--- config.mk ---
export PLATFORM = asap7
export DESIGN_NAME = shift_counter_flat
export DESIGN_NICKNAME = d
export VERILOG_FILES = /design/src/rtl/shift_counter_if.sv /design/src/rtl/shift_counter.sv /design/src/flat_wrapper.sv
export SDC_FILE = /design/constraint.sdc
export NUM_CORES = 1
export LEC_CHECK = 0
export ABC_AREA = 1
export ABC_CLOCK_PERIOD_IN_PS = 140
export BUFFER_PORTS_ARGS = -buffer_cell BUFx3_ASAP7_75t_R
export CAP_MARGIN = 20
export CORE_ASPECT_RATIO = 1.4
export CORE_MARGIN = 1
export CORE_UTILIZATION = 35
export CORNER = BC
export CTS_CLUSTER_DIAMETER = 15
export DETAILED_ROUTE_END_ITERATION = 10
export GPL_TIMING_DRIVEN = 0
export HOLD_SLACK_MARGIN = 6.0
export SLEW_MARGIN = 20
export SYNTH_ARGS = -nofsm -noshare
export SYNTH_HDL_FRONTEND = slang
export SYNTH_SLANG_ARGS = --single-unit
--- constraint.sdc ---
# times in ps, capacitances in fF
create_clock -name clk -period 140 [get_ports clk]
set_input_delay 28 -clock clk [delete_from_list [all_inputs] [get_ports clk]]
set_output_delay 28 -clock clk [all_outputs]
set_load 2 [all_outputs]
--- src/rtl/shift_counter_if.sv ---
// Control and status bundle for shift_counter: the stimulus side drives the controls,
// and the counter returns out, tc and err.
interface shift_counter_if #(
  parameter int WIDTH = 4
);
  logic             en;
  logic             mode;
  logic             dir;
  logic             load;
  logic [WIDTH-1:0] load_val;
  logic [WIDTH-1:0] out;
  logic             tc;
  logic             err;

  // No valid/ready handshake: en, load and mode changes are single-cycle qualifiers.
  // Each one is acted on at the rising edge where it is sampled high or changed.
  modport master (
    output en, mode, dir, load, load_val,
    input  out, tc, err
  );

  modport slave (
    input  en, mode, dir, load, load_val,
    output out, tc, err
  );
endinterface

--- src/rtl/shift_counter.sv ---
// Ring / Johnson shift counter with load, direction control, terminal-count pulse and a legality flag.
// Optional macro SHIFT_COUNTER_SELF_CORRECT_EN reseeds on an en step taken from an illegal state.
module shift_counter #(
  parameter int WIDTH = 4
) (
  input logic           clk,
  input logic           rst,
  shift_counter_if.slave bus
);
  localparam logic [WIDTH-1:0] RING_SEED = {{(WIDTH-1){1'b0}}, 1'b1};

  logic [WIDTH-1:0] r_out;
  logic             r_mode_q;
  logic             r_tc;

  logic [WIDTH-1:0] w_step;
  logic [WIDTH-1:0] w_seed_new;
  logic [WIDTH-1:0] w_seed_cur;
  logic             w_ring_one;
  logic             w_ring_multi;
  logic             w_jc_one;
  logic             w_jc_multi;
  logic             w_legal;
  logic             w_recover;

  assign w_seed_new = bus.mode ? '0 : RING_SEED;
  assign w_seed_cur = r_mode_q ? '0 : RING_SEED;

  always_comb begin
    w_step = r_out;
    case ({r_mode_q, bus.dir})
      2'b00: w_step = {r_out[WIDTH-2:0], r_out[WIDTH-1]};
      2'b01: w_step = {r_out[0], r_out[WIDTH-1:1]};
      2'b10: w_step = {r_out[WIDTH-2:0], ~r_out[WIDTH-1]};
      2'b11: w_step = {~r_out[0], r_out[WIDTH-1:1]};
      default: w_step = r_out;
    endcase
  end

  // Ring legality: exactly one bit set.
  // Johnson legality: at most one adjacent-bit boundary.
  always_comb begin
    w_ring_one   = 1'b0;
    w_ring_multi = 1'b0;
    w_jc_one     = 1'b0;
    w_jc_multi   = 1'b0;
    for (int i = 0; i < WIDTH; i++) begin
      if (r_out[i]) begin
        w_ring_multi = w_ring_multi | w_ring_one;
        w_ring_one   = 1'b1;
      end
    end
    for (int i = 0; i < WIDTH - 1; i++) begin
      if (r_out[i] != r_out[i+1]) begin
        w_jc_multi = w_jc_multi | w_jc_one;
        w_jc_one   = 1'b1;
      end
    end
    w_legal = r_mode_q ? ~w_jc_multi : (w_ring_one & ~w_ring_multi);
  end

`ifdef SHIFT_COUNTER_SELF_CORRECT_EN
  assign w_recover = ~w_legal;
`else
  assign w_recover = 1'b0;
`endif

  always_ff @(posedge clk) begin
    if (rst) begin
      r_out    <= w_seed_new;
      r_mode_q <= bus.mode;
      r_tc     <= 1'b0;
    end else if (bus.load) begin
      r_out    <= bus.load_val;
      r_mode_q <= bus.mode;
      r_tc     <= 1'b0;
    end else if (bus.mode != r_mode_q) begin
      r_out    <= w_seed_new;
      r_mode_q <= bus.mode;
      r_tc     <= 1'b0;
    end else if (bus.en) begin
      if (w_recover) begin
        r_out <= w_seed_cur;
        r_tc  <= 1'b0;
      end else begin
        r_out <= w_step;
        r_tc  <= (w_step == w_seed_cur);
      end
    end else begin
      r_tc <= 1'b0;
    end
  end

  assign bus.out = r_out;
  assign bus.tc  = r_tc;
  assign bus.err = ~w_legal;
endmodule

--- src/flat_wrapper.sv ---
// flat-port wrapper written by rule: the top's interface ports become plain ports
module shift_counter_flat 
#(
  parameter int WIDTH = 4
)
  (clk, rst, bus_en, bus_mode, bus_dir, bus_load, bus_load_val, bus_out, bus_tc, bus_err);
  shift_counter_if #(.WIDTH(WIDTH)) bus_i ();
  input logic clk;
  input logic rst;
  input wire logic [$bits(bus_i.en)-1:0] bus_en;
  input wire logic [$bits(bus_i.mode)-1:0] bus_mode;
  input wire logic [$bits(bus_i.dir)-1:0] bus_dir;
  input wire logic [$bits(bus_i.load)-1:0] bus_load;
  input wire logic [$bits(bus_i.load_val)-1:0] bus_load_val;
  output wire logic [$bits(bus_i.out)-1:0] bus_out;
  output wire logic [$bits(bus_i.tc)-1:0] bus_tc;
  output wire logic [$bits(bus_i.err)-1:0] bus_err;
  assign bus_i.en = bus_en;
  assign bus_i.mode = bus_mode;
  assign bus_i.dir = bus_dir;
  assign bus_i.load = bus_load;
  assign bus_i.load_val = bus_load_val;
  assign bus_out = bus_i.out;
  assign bus_tc = bus_i.tc;
  assign bus_err = bus_i.err;
  shift_counter #(.WIDTH(WIDTH)) u_core (.clk(clk), .rst(rst), .bus(bus_i));
endmodule
==> flow_metrics.py, run 1 <==
metrics = {
    "sta": {
        "rsz0062_at_grt": "yes",
        "max_slew.worst_pin.slew_ps": 36.8,
        "drv_slew": 0,
        "fmax_mhz": 5450,
        "hold_viol": 0,
        "setup_viol": 5,
        "fin_skew_ps": 2.36,
        "period_needed_ps": 184,
        "setup_ws_ps": -43.5,
        "post-route-period-util_pct": 131,
        "fin_setup_tns_ps": -50.5,
        "fin_hold_ws_ps": 12.9,
        "slew-limit-headroom_pct": 88.5,
    },
    "route": {
        "first_iter_violations": 0,
        "via_count": 684,
        "ant_nets": 0,
        "avgViaCountPerCell": 4.68,
        "routed_wl_um": 152,
        "drtPass1Iterations": 1,
        "wl_per_cell_um": 1.04,
        "drc": 0,
    },
    "worst_setup_path": {
        "end_kind": "primary output",
        "arrival_ps": 156,
        "path_cells": "AND2x4 -> OR2x2 -> OR2x2 -> AOI22x1 -> BUFx3",
        "criticalPathCategory": "flip-flop to primary output",
        "cp_slowest_cell": "DFFHQNx2",
        "start_kind": "flip-flop",
        "max_stage_delay_ps": 49,
        "cp_data_required_time_ps": 112,
        "crit_family": "simple AND/OR/NAND/NOR gates",
        "crit_buf_inv": 1,
        "critPathMaxFanout": 4,
        "crit_top_cell": "OR2x2",
    },
    "global_routing": {
        "grt_pass1_wl_um": 275,
        "grt_pass1_vias": 738,
        "grt_overflow": 0,
        "grt_use_total_pct": 4.10,
        "grt_start_max_net_pins": 9,
    },
    "clock_tree": {
        "cts.sinks": 6,
        "numCtsBuffers": 3,
        "cts_tree": "done",
        "root_buffer": "BUFx2",
        "clk_latency_ps": 28,
        "cts.path.max_buffers": 2,
        "clk_pin_slew_ps": 12,
        "htreeDepth": 1,
    },
    "floorplan": {
        "die_h_um": 8.01,
        "die_area_um2": 50.4,
        "rows": 21,
        "die_x_um": 6.29,
        "core_um2": 23.9,
        "start_util_pct": 37.8,
        "ios": 16,
    },
    "synthesis": {
        "syn_inst": 82,
        "ys_warn_count": 1,
        "yosysSeqAreaShare_pct": 19.4,
        "yosysUniqueCellTypes": 23,
        "synth_area_um2": 9.03,
        "ys_ff_latch": 6,
        "syn_nets": 92,
        "syn_area_per_cell_um2": 0.110,
    },
    "placement": {
        "post-dp-hpwl_um": 132,
        "gp_congestion": 0.479,
        "placed_cell_area_um2": 11.5,
        "io_buffer_count": 13,
    },
    "layout": {
        "final_common_cell": "BUFx3",
        "final_cell_mix": "19 x BUFx3, 10 x NOR2x1, 9 x NAND2x1, 8 x INVx1, 7 x AOI21x1",
        "final_layout_size_suffix_gt1_share_pct": 48.1,
        "fin_nets": 115,
        "fin_area_um2": 12.5,
        "syn2layout_area_growth_pct": 38.0,
        "antenna_cells": 0,
    },
    "power": {
        "ir_drop_v": 0.00485,
        "p_leak_nw": 7.84,
        "p_per_area_nw_per_um2": 20500,
        "p_total_w": 0.000256,
    },
    "run_status": {
        "violations": "setup timing",
        "outcome": "finished, violations left",
    },
    "flow_run": {
        "drv.max_cap_violation_count": 0,
    },
    "min_path": {
        "hp-class": "input port to flip-flop",
    },
}
-- path summary, 6_finish.rpt --
| check | start | endpoint | depth (start not counted) | slack [ps] |
|---|---|---|---|---|
| worst min register to register | u_core.bus.out[1] | u_core.bus.out[1] | 3 | 60 |
| worst max register to register | u_core.r_mode_q | u_core.bus.out[1] | 7 | -0.7 |
| worst max-delay path | u_core.bus.out[2] | bus_err | 5 | -44 |
| worst min-delay path | bus_load_val[1] | u_core.bus.out[1] | 3 | 13 |
-- cell usage after synthesis, drive strengths merged --
cell type,instances,area share [%]
OAI21,6,7.8
INV,13,7.1
NAND2,11,12
NOR2,11,11
BUF,6,6.0
OR4,3,3.4
DFFHQN,6,19
NAND3,1,1.8
AOI22,2,3.2
AOI21,7,9.0
OR2,2,1.9
AND2,5,4.8
AO21,4,4.0
XNOR2,3,5.3
XOR2,1,1.8
OA21,1,1.1
-- metrics by stage --
stage	setup WS (ps)	instances	utilization (%)
after floorplan	-1.44	82	-
after global placement	-15.9	137	48.0
after detailed placement	-16.4	137	48.0
after CTS	-44.0	145	51.5
after global routing	-47.1	146	52.1
final	-43.5	146	52.1
-- sequential cells by signal, summed over array words and instances (netlist names) --
name and count:
u_core.r_mode_q 1, u_core.bus.tc 1, u_core.bus.out 4
-- layout make-up --
type | count | area (µm²)
flip-flops and latches | 6 | 1.76
multi-input cells | 57 | 6.15
fillers | 149 | 11.4
plain buffers | 6 | 0.627
inverters | 13 | 0.700
repair buffers | 18 | 1.69
clock buffers | 4 | 0.292
well taps | 42 | 1.22
-- routing by layer --
layer	vias up	routed length, µm	global-route usage, %	share of wire (%)
M7	-	0	0	0
M6	0	0	0	0
M5	0	8	2.60	5.3
M4	12	9	1.46	5.9
M3	27	77	8.67	51
M2	346	57	7.20	38
M1	299	-	-	-
-- power by group --
part / internal (W) / switching (W)
clock: 0.0000375 / 0.0000267
sequential: 0.0000700 / 0.00000360
combinational: 0.0000599 / 0.0000579
-- kinds of logic after synthesis --
group / synth area share [%]
buf+inv: 13.1
compound gates: 25.2
flops: 19.4
xor+xnor: 7.11
simple gates: 35.2
-- worst reg2reg max path, stage by stage (launching register included) --
cell      delay [ps]
DFFHQNx1          38
BUFx6f            17
INVx5              8
NAND2x2           11
NAND2x2           13
BUFx6f            16
OR4x1             25
OAI21x1            6
-- what timing repair did --
| action | CTS | global route |
|---|---|---|
| gates resized for setup | 6 | 2 |
| pin swaps | 5 | 3 |
| hold buffers | 0 | 0 |
| setup buffers | 4 | 1 |
| endpoints found under the setup margin | 8 | 10 |
No activity file was read; power rests on OpenSTA's default activity.
==> inputs of run 2 (changes only) <==
--- a/config.mk
+++ b/config.mk
@@ -8,3 +8,3 @@
 export ABC_AREA = 1
-export ABC_CLOCK_PERIOD_IN_PS = 140
+export ABC_CLOCK_PERIOD_IN_PS = 170
 export BUFFER_PORTS_ARGS = -buffer_cell BUFx3_ASAP7_75t_R
@@ -12,3 +12,3 @@
 export CORE_ASPECT_RATIO = 1.4
-export CORE_MARGIN = 1
+export CORE_MARGIN = 0.75
 export CORE_UTILIZATION = 35
==> constraint.sdc (replaced) <==
# times in ps, capacitances in fF
create_clock -name clk -period 170 [get_ports clk]
set_input_delay 34 -clock clk [delete_from_list [all_inputs] [get_ports clk]]
set_output_delay 34 -clock clk [all_outputs]
set_load 1 [all_outputs]
==> run 2 against run 1 <==
- the flow still finishes with violations (setup timing)
- sequential share of layout area rose by 0.62 points
- largest power group unchanged
- cell area fell by 4.2%
- cell count fell by 1.4%
- critical path type unchanged
==> flow_metrics.py, run 2 (same netlist as run 1, synthesis figures left out) <==
metrics = {
    "run_status": {
        "violations": "setup timing",
        "outcome": "finished, violations left",
    },
    "sta": {
        "hold_viol": 0,
        "post-route-period-util_pct": 110,
        "fmax_mhz": 5370,
        "setup_viol": 1,
        "fin_skew_ps": 1.05,
        "setup_ws_ps": -16.2,
        "drv_slew": 0,
        "rsz0062_at_grt": "yes",
        "fin_setup_tns_ps": -16.2,
        "max_slew.worst_pin.slew_ps": 36.7,
        "fin_hold_ws_ps": 20.8,
        "slew-limit-headroom_pct": 88.5,
        "period_needed_ps": 186,
    },
    "clock_tree": {
        "clk_latency_ps": 26,
        "numCtsBuffers": 3,
        "cts.path.max_buffers": 2,
        "cts_tree": "done",
        "clk_pin_slew_ps": 10,
        "root_buffer": "BUFx2",
        "cts.sinks": 6,
        "htreeDepth": 1,
    },
    "route": {
        "routed_wl_um": 142,
        "drtPass1Iterations": 2,
        "first_iter_violations": 1,
        "ant_nets": 0,
        "via_count": 635,
        "avgViaCountPerCell": 4.41,
        "drc": 0,
        "wl_per_cell_um": 0.986,
    },
    "worst_setup_path": {
        "criticalPathCategory": "flip-flop to primary output",
        "path_cells": "AND2x4 -> OR2x2 -> OR2x2 -> AOI22x1 -> BUFx3",
        "start_kind": "flip-flop",
        "reg2reg_depth": 7,
        "crit_top_cell": "OR2x2",
        "r2r-end": "u_core.bus.out[2]",
        "max_stage_delay_ps": 48,
        "critPathMaxFanout": 4,
        "cp_data_required_time_ps": 136,
        "r2r_start": "u_core.r_mode_q",
        "cp_slowest_cell": "DFFHQNx2",
        "ff2ff_setup_slack_ps": 25,
        "end_kind": "primary output",
        "arrival_ps": 152,
    },
    "layout": {
        "final_layout_size_suffix_gt1_share_pct": 44.0,
        "fill_cells": 159,
        "syn2layout_area_growth_pct": 32.1,
        "largest_reg_flops": 4,
        "antenna_cells": 0,
        "final_common_cell": "BUFx3",
        "fin_nets": 112,
        "final_cell_mix": "18 x BUFx3, 10 x INVx1, 10 x NOR2x1, 9 x NAND2x1, 7 x AOI21x1",
    },
    "floorplan": {
        "ios": 16,
        "core_um2": 25.3,
        "die_area_um2": 43.5,
        "rows": 22,
        "start_util_pct": 35.6,
        "die_x_um": 5.79,
        "die_h_um": 7.51,
    },
    "global_routing": {
        "grt_pass1_vias": 693,
        "grt_use_total_pct": 4.94,
        "grt_overflow": 0,
        "grt_pass1_wl_um": 274,
        "grt_start_max_net_pins": 9,
    },
    "power": {
        "p_seq_share_pct": 31.7,
        "p_leak_nw": 7.21,
        "p_per_area_nw_per_um2": 16000,
        "switchingPower_w": 0.0000660,
        "swShare_pct": 34.6,
        "p_int_w": 0.000125,
        "comb_power_share_pct": 45.8,
        "p_clk_share_pct": 22.5,
        "ir_drop_v": 0.00490,
    },
    "placement": {
        "gp_congestion": 0.466,
        "io_buffer_count": 13,
        "post-dp-hpwl_um": 128,
    },
    "min_path": {
        "hold_start": "bus_load_val[1]",
        "holdPathStages": 3,
        "hold_end": "u_core.bus.out[1]",
        "hp-class": "input port to flip-flop",
    },
    "flow_run": {
        "drv.max_cap_violation_count": 0,
    },
}
## run 2: per-stage QoR
| stage | total power, W | setup WS (ps) | area, µm² | util [%] | instances |
|---|---|---|---|---|---|
| 2_1_floorplan | 0.000127 | 23.2 | 9.03 | - | 82 |
| 3_3_place_gp | 0.000145 | 5.64 | 11.4 | 45.2 | 139 |
| 3_5_place_dp | 0.000146 | 5.36 | 11.4 | 45.2 | 139 |
| 4_1_cts | 0.000193 | -16.6 | 11.9 | 47.1 | 144 |
| 5_1_grt | 0.000200 | -21.9 | 11.9 | 47.1 | 144 |
| 6_report | 0.000191 | -16.2 | 11.9 | 47.1 | 144 |
## run 2: what timing repair did
action / 4_1_cts / 5_1_grt
setup buffers: 2 / 0
pin swaps: 0 / 0
hold buffers: 0 / 0
resized for setup: 3 / 0
setup endpoints to repair: 1 / 1
## run 2: worst max-delay path by stage
| stage | endpoint | start | slack [ps] | cells after the start |
|---|---|---|---|---|
| 2_1_floorplan | bus_err | u_core.bus.out[2] | 23 | 4 |
| 3_3_place_gp | bus_err | u_core.bus.out[2] | 6 | 5 |
| 3_5_place_dp | bus_err | u_core.bus.out[2] | 5 | 5 |
| 4_1_cts | bus_err | u_core.bus.out[2] | -17 | 5 |
| 5_1_grt | bus_err | u_core.bus.out[2] | -22 | 5 |
| 6_report | bus_err | u_core.bus.out[2] | -16 | 5 |
## run 2: layer usage
| metal | global-route usage (%) | vias to the layer above | wire [µm] |
|---|---|---|---|
| M3 | 11.1 | 19 | 78 |
| M4 | 1.37 | 10 | 5 |
| M6 | 0 | 0 | 0 |
| M1 | - | 292 | - |
| M7 | 0 | - | 0 |
| M5 | 2.27 | 0 | 5 |
| M2 | 8.97 | 314 | 52 |
## run 2: layout make-up
cell class | instances | area [µm²] | area share, %
buffer | 6 | 0.554 | 4.65
sequential | 6 | 1.76 | 14.8
multi-input combinational | 57 | 6.15 | 51.6
tap | 44 | 1.28 | 10.8
clock buffer | 3 | 0.219 | 1.83
timing repair buffer | 15 | 1.31 | 11.0
inverter | 13 | 0.642 | 5.38
## run 2: power by group through the flow
stage	Clock (W)	Combinational (W)	Sequential, W
6_report	0.0000428	0.0000874	0.0000604
5_1_grt	0.0000467	0.0000925	0.0000606
4_1_cts	0.0000439	0.0000883	0.0000604
3_5_place_dp	0	0.0000838	0.0000620
3_3_place_gp	0	0.0000833	0.0000619
2_1_floorplan	0	0.0000658	0.0000617
## run 2: worst max-delay path, delay by kind of cell, from the launching register on
family	cells	cell delay, ps
flip-flops	1	48
buffers and inverters	1	13
AND/OR/NAND/NOR	3	53
AO/OA/AOI/OAI	1	10
==> inputs of run 3 (changes only) <==
Settings changed: GPL_TIMING_DRIVEN 0 to not set.
==> run 3 against run 2 <==
- the flow still finishes with violations (setup timing)
- count of clock-buffer cells in the layout unchanged
- first-iteration DRC count shrank 100%
- sequential cell count unchanged
- global-route usage rose by 0.13 points
- wire length increased by 9.2%
==> flow_metrics.py, run 3 (same netlist as run 1, synthesis figures left out) <==
metrics = {
    "sta": {
        "max_slew.worst_pin.slew_ps": 38.2,
        "hold_viol": 0,
        "setup_ws_ps": -15.0,
        "rsz0062_at_grt": "yes",
        "fin_hold_ws_ps": 10.3,
        "fin_setup_tns_ps": -15.0,
        "post-route-period-util_pct": 109,
        "fmax_mhz": 5410,
        "drv_slew": 0,
        "setup_viol": 1,
        "period_needed_ps": 185,
        "fin_skew_ps": 0.931,
        "slew-limit-headroom_pct": 88.1,
    },
    "worst_setup_path": {
        "reg2reg_depth": 6,
        "start_kind": "flip-flop",
        "crit_family": "flip-flops",
        "cp_slowest_cell": "DFFHQNx1",
        "max_stage_delay_ps": 44,
        "criticalPathCategory": "flip-flop to primary output",
        "arrival_ps": 151,
        "cp_data_required_time_ps": 136,
        "crit_buf_inv": 2,
        "r2r-end": "u_core.bus.tc",
        "cp-startpoint": "u_core.bus.out[2]",
        "path_cells": "BUFx3 -> XNOR2x2 -> OR2x2 -> AOI22x1 -> BUFx3",
        "worstSetupPathDepth": 5,
        "ff2ff_setup_slack_ps": 23,
        "crit_top_cell": "BUFx3",
        "critPathMaxFanout": 3,
        "worstSetupEndpoint": "bus_err",
        "end_kind": "primary output",
        "r2r_start": "u_core.r_mode_q",
    },
    "layout": {
        "fin_cells": 146,
        "final_cell_mix": "23 x BUFx3, 10 x NOR2x1, 9 x INVx1, 9 x NAND2x1, 7 x AOI21x1",
        "fill_cells": 155,
        "fin_nets": 114,
        "antenna_cells": 0,
        "multiInputGateArea_um2": 6.09,
        "seqCellArea_um2": 1.75,
        "utilization_pct": 47.4,
        "final_layout_size_suffix_gt1_share_pct": 45.1,
        "syn2layout_area_growth_pct": 33.1,
        "final_common_cell": "BUFx3",
        "largest_reg_flops": 4,
    },
    "min_path": {
        "hp-class": "input port to flip-flop",
        "hold_start": "bus_mode",
    },
    "clock_tree": {
        "cts_tree": "done",
        "clk_pin_slew_ps": 9,
        "htreeDepth": 1,
        "cts.path.max_buffers": 2,
        "root_buffer": "BUFx2",
        "numCtsBuffers": 3,
        "cts.sinks": 6,
        "clk_latency_ps": 26,
    },
    "global_routing": {
        "grt_use_total_pct": 5.07,
        "grt_pass1_vias": 728,
        "grt_overflow": 0,
        "grt_pass1_wl_um": 282,
        "grt_start_max_net_pins": 9,
    },
    "placement": {
        "dp_cells": 140,
        "gp_congestion": 0.461,
        "post-dp-hpwl_um": 140,
        "io_buffer_count": 15,
    },
    "route": {
        "routed_wl_um": 155,
        "avgViaCountPerCell": 4.64,
        "drtPass1Iterations": 1,
        "via_count": 678,
        "drc": 0,
        "wl_per_cell_um": 1.06,
        "first_iter_violations": 0,
        "ant_nets": 0,
    },
    "flow_run": {
        "drv.max_cap_violation_count": 0,
    },
    "power": {
        "p_total_w": 0.000192,
        "p_leak_nw": 7.26,
        "p_per_area_nw_per_um2": 16000,
        "ir_drop_v": 0.00462,
    },
    "floorplan": {
        "die_h_um": 7.51,
        "rows": 22,
        "die_area_um2": 43.5,
        "die_x_um": 5.79,
        "ios": 16,
        "core_um2": 25.3,
        "start_util_pct": 35.6,
    },
    "run_status": {
        "violations": "setup timing",
        "outcome": "finished, violations left",
    },
}
==> run 3: cell types whose count changed in the layout (fill, tap and decap cells not counted) <==
| cell | delta |
|---|---|
| INVx2 | +1 |
| BUFx3 | +5 |
| AND2x2 | +1 |
| AND2x4 | -1 |
| INVx1 | -1 |
| BUFx6f | -1 |
| DFFHQNx2 | -1 |
| BUFx2 | -2 |
| DFFHQNx1 | +1 |
==> run 3: worst register-to-register path: stages, from the launching register on <==
cell and delay, ps:
DFFHQNx1 50, BUFx3 22, XNOR2x2 27, OAI21x1 12, INVx1 10, NAND3x1 15, NOR2x1 8
==> run 3: how the worst min path moves through the flow <==
| stage | slack (ps) | depth (start not counted) | endpoint |
|---|---|---|---|
| after floorplan | 36 | 1 | u_core.r_mode_q |
| after global placement | 38 | 1 | u_core.r_mode_q |
| after detailed placement | 39 | 1 | u_core.r_mode_q |
| after CTS | 10 | 1 | u_core.r_mode_q |
| after global routing | 9 | 1 | u_core.r_mode_q |
| final | 10 | 1 | u_core.r_mode_q |
==> run 3: layout make-up <==
class	count	area share (%)
multi-input combinational	57	50.7
inverter	13	5.46
clock buffer	3	1.82
timing repair buffer	23	16.7
sequential	6	14.6
tap	44	10.7
==> run 3: timing repair <==
action	in CTS	in global routing
endpoints found under the setup margin	1	2
pin swaps	2	1
resized for setup	0	1
hold buffers	0	0
setup buffers	3	1
==> run 3: per-stage QoR <==
step / area, µm² / worst slack [ps]
2_1_floorplan: 9.03 / 23.2
3_3_place_gp: 11.5 / 13.5
3_5_place_dp: 11.5 / 12.0
4_1_cts: 12.0 / -15.0
5_1_grt: 12.0 / -19.4
6_report: 12.0 / -15.0
==> run 3: per-layer routing <==
layer  vias up  wire (µm)  track usage, %
M7           -          0               0
M6           0          0               0
M5           0          6            2.76
M4          13          5            1.27
M3          21         91            12.3
M2         348         51            7.84
M1         296          -               -
==> run 3: power by group <==
group	internal, W	switching [W]
Sequential	0.0000576	0.00000484
Clock	0.0000234	0.0000185
Combinational	0.0000447	0.0000428
Total	0.000126	0.0000661
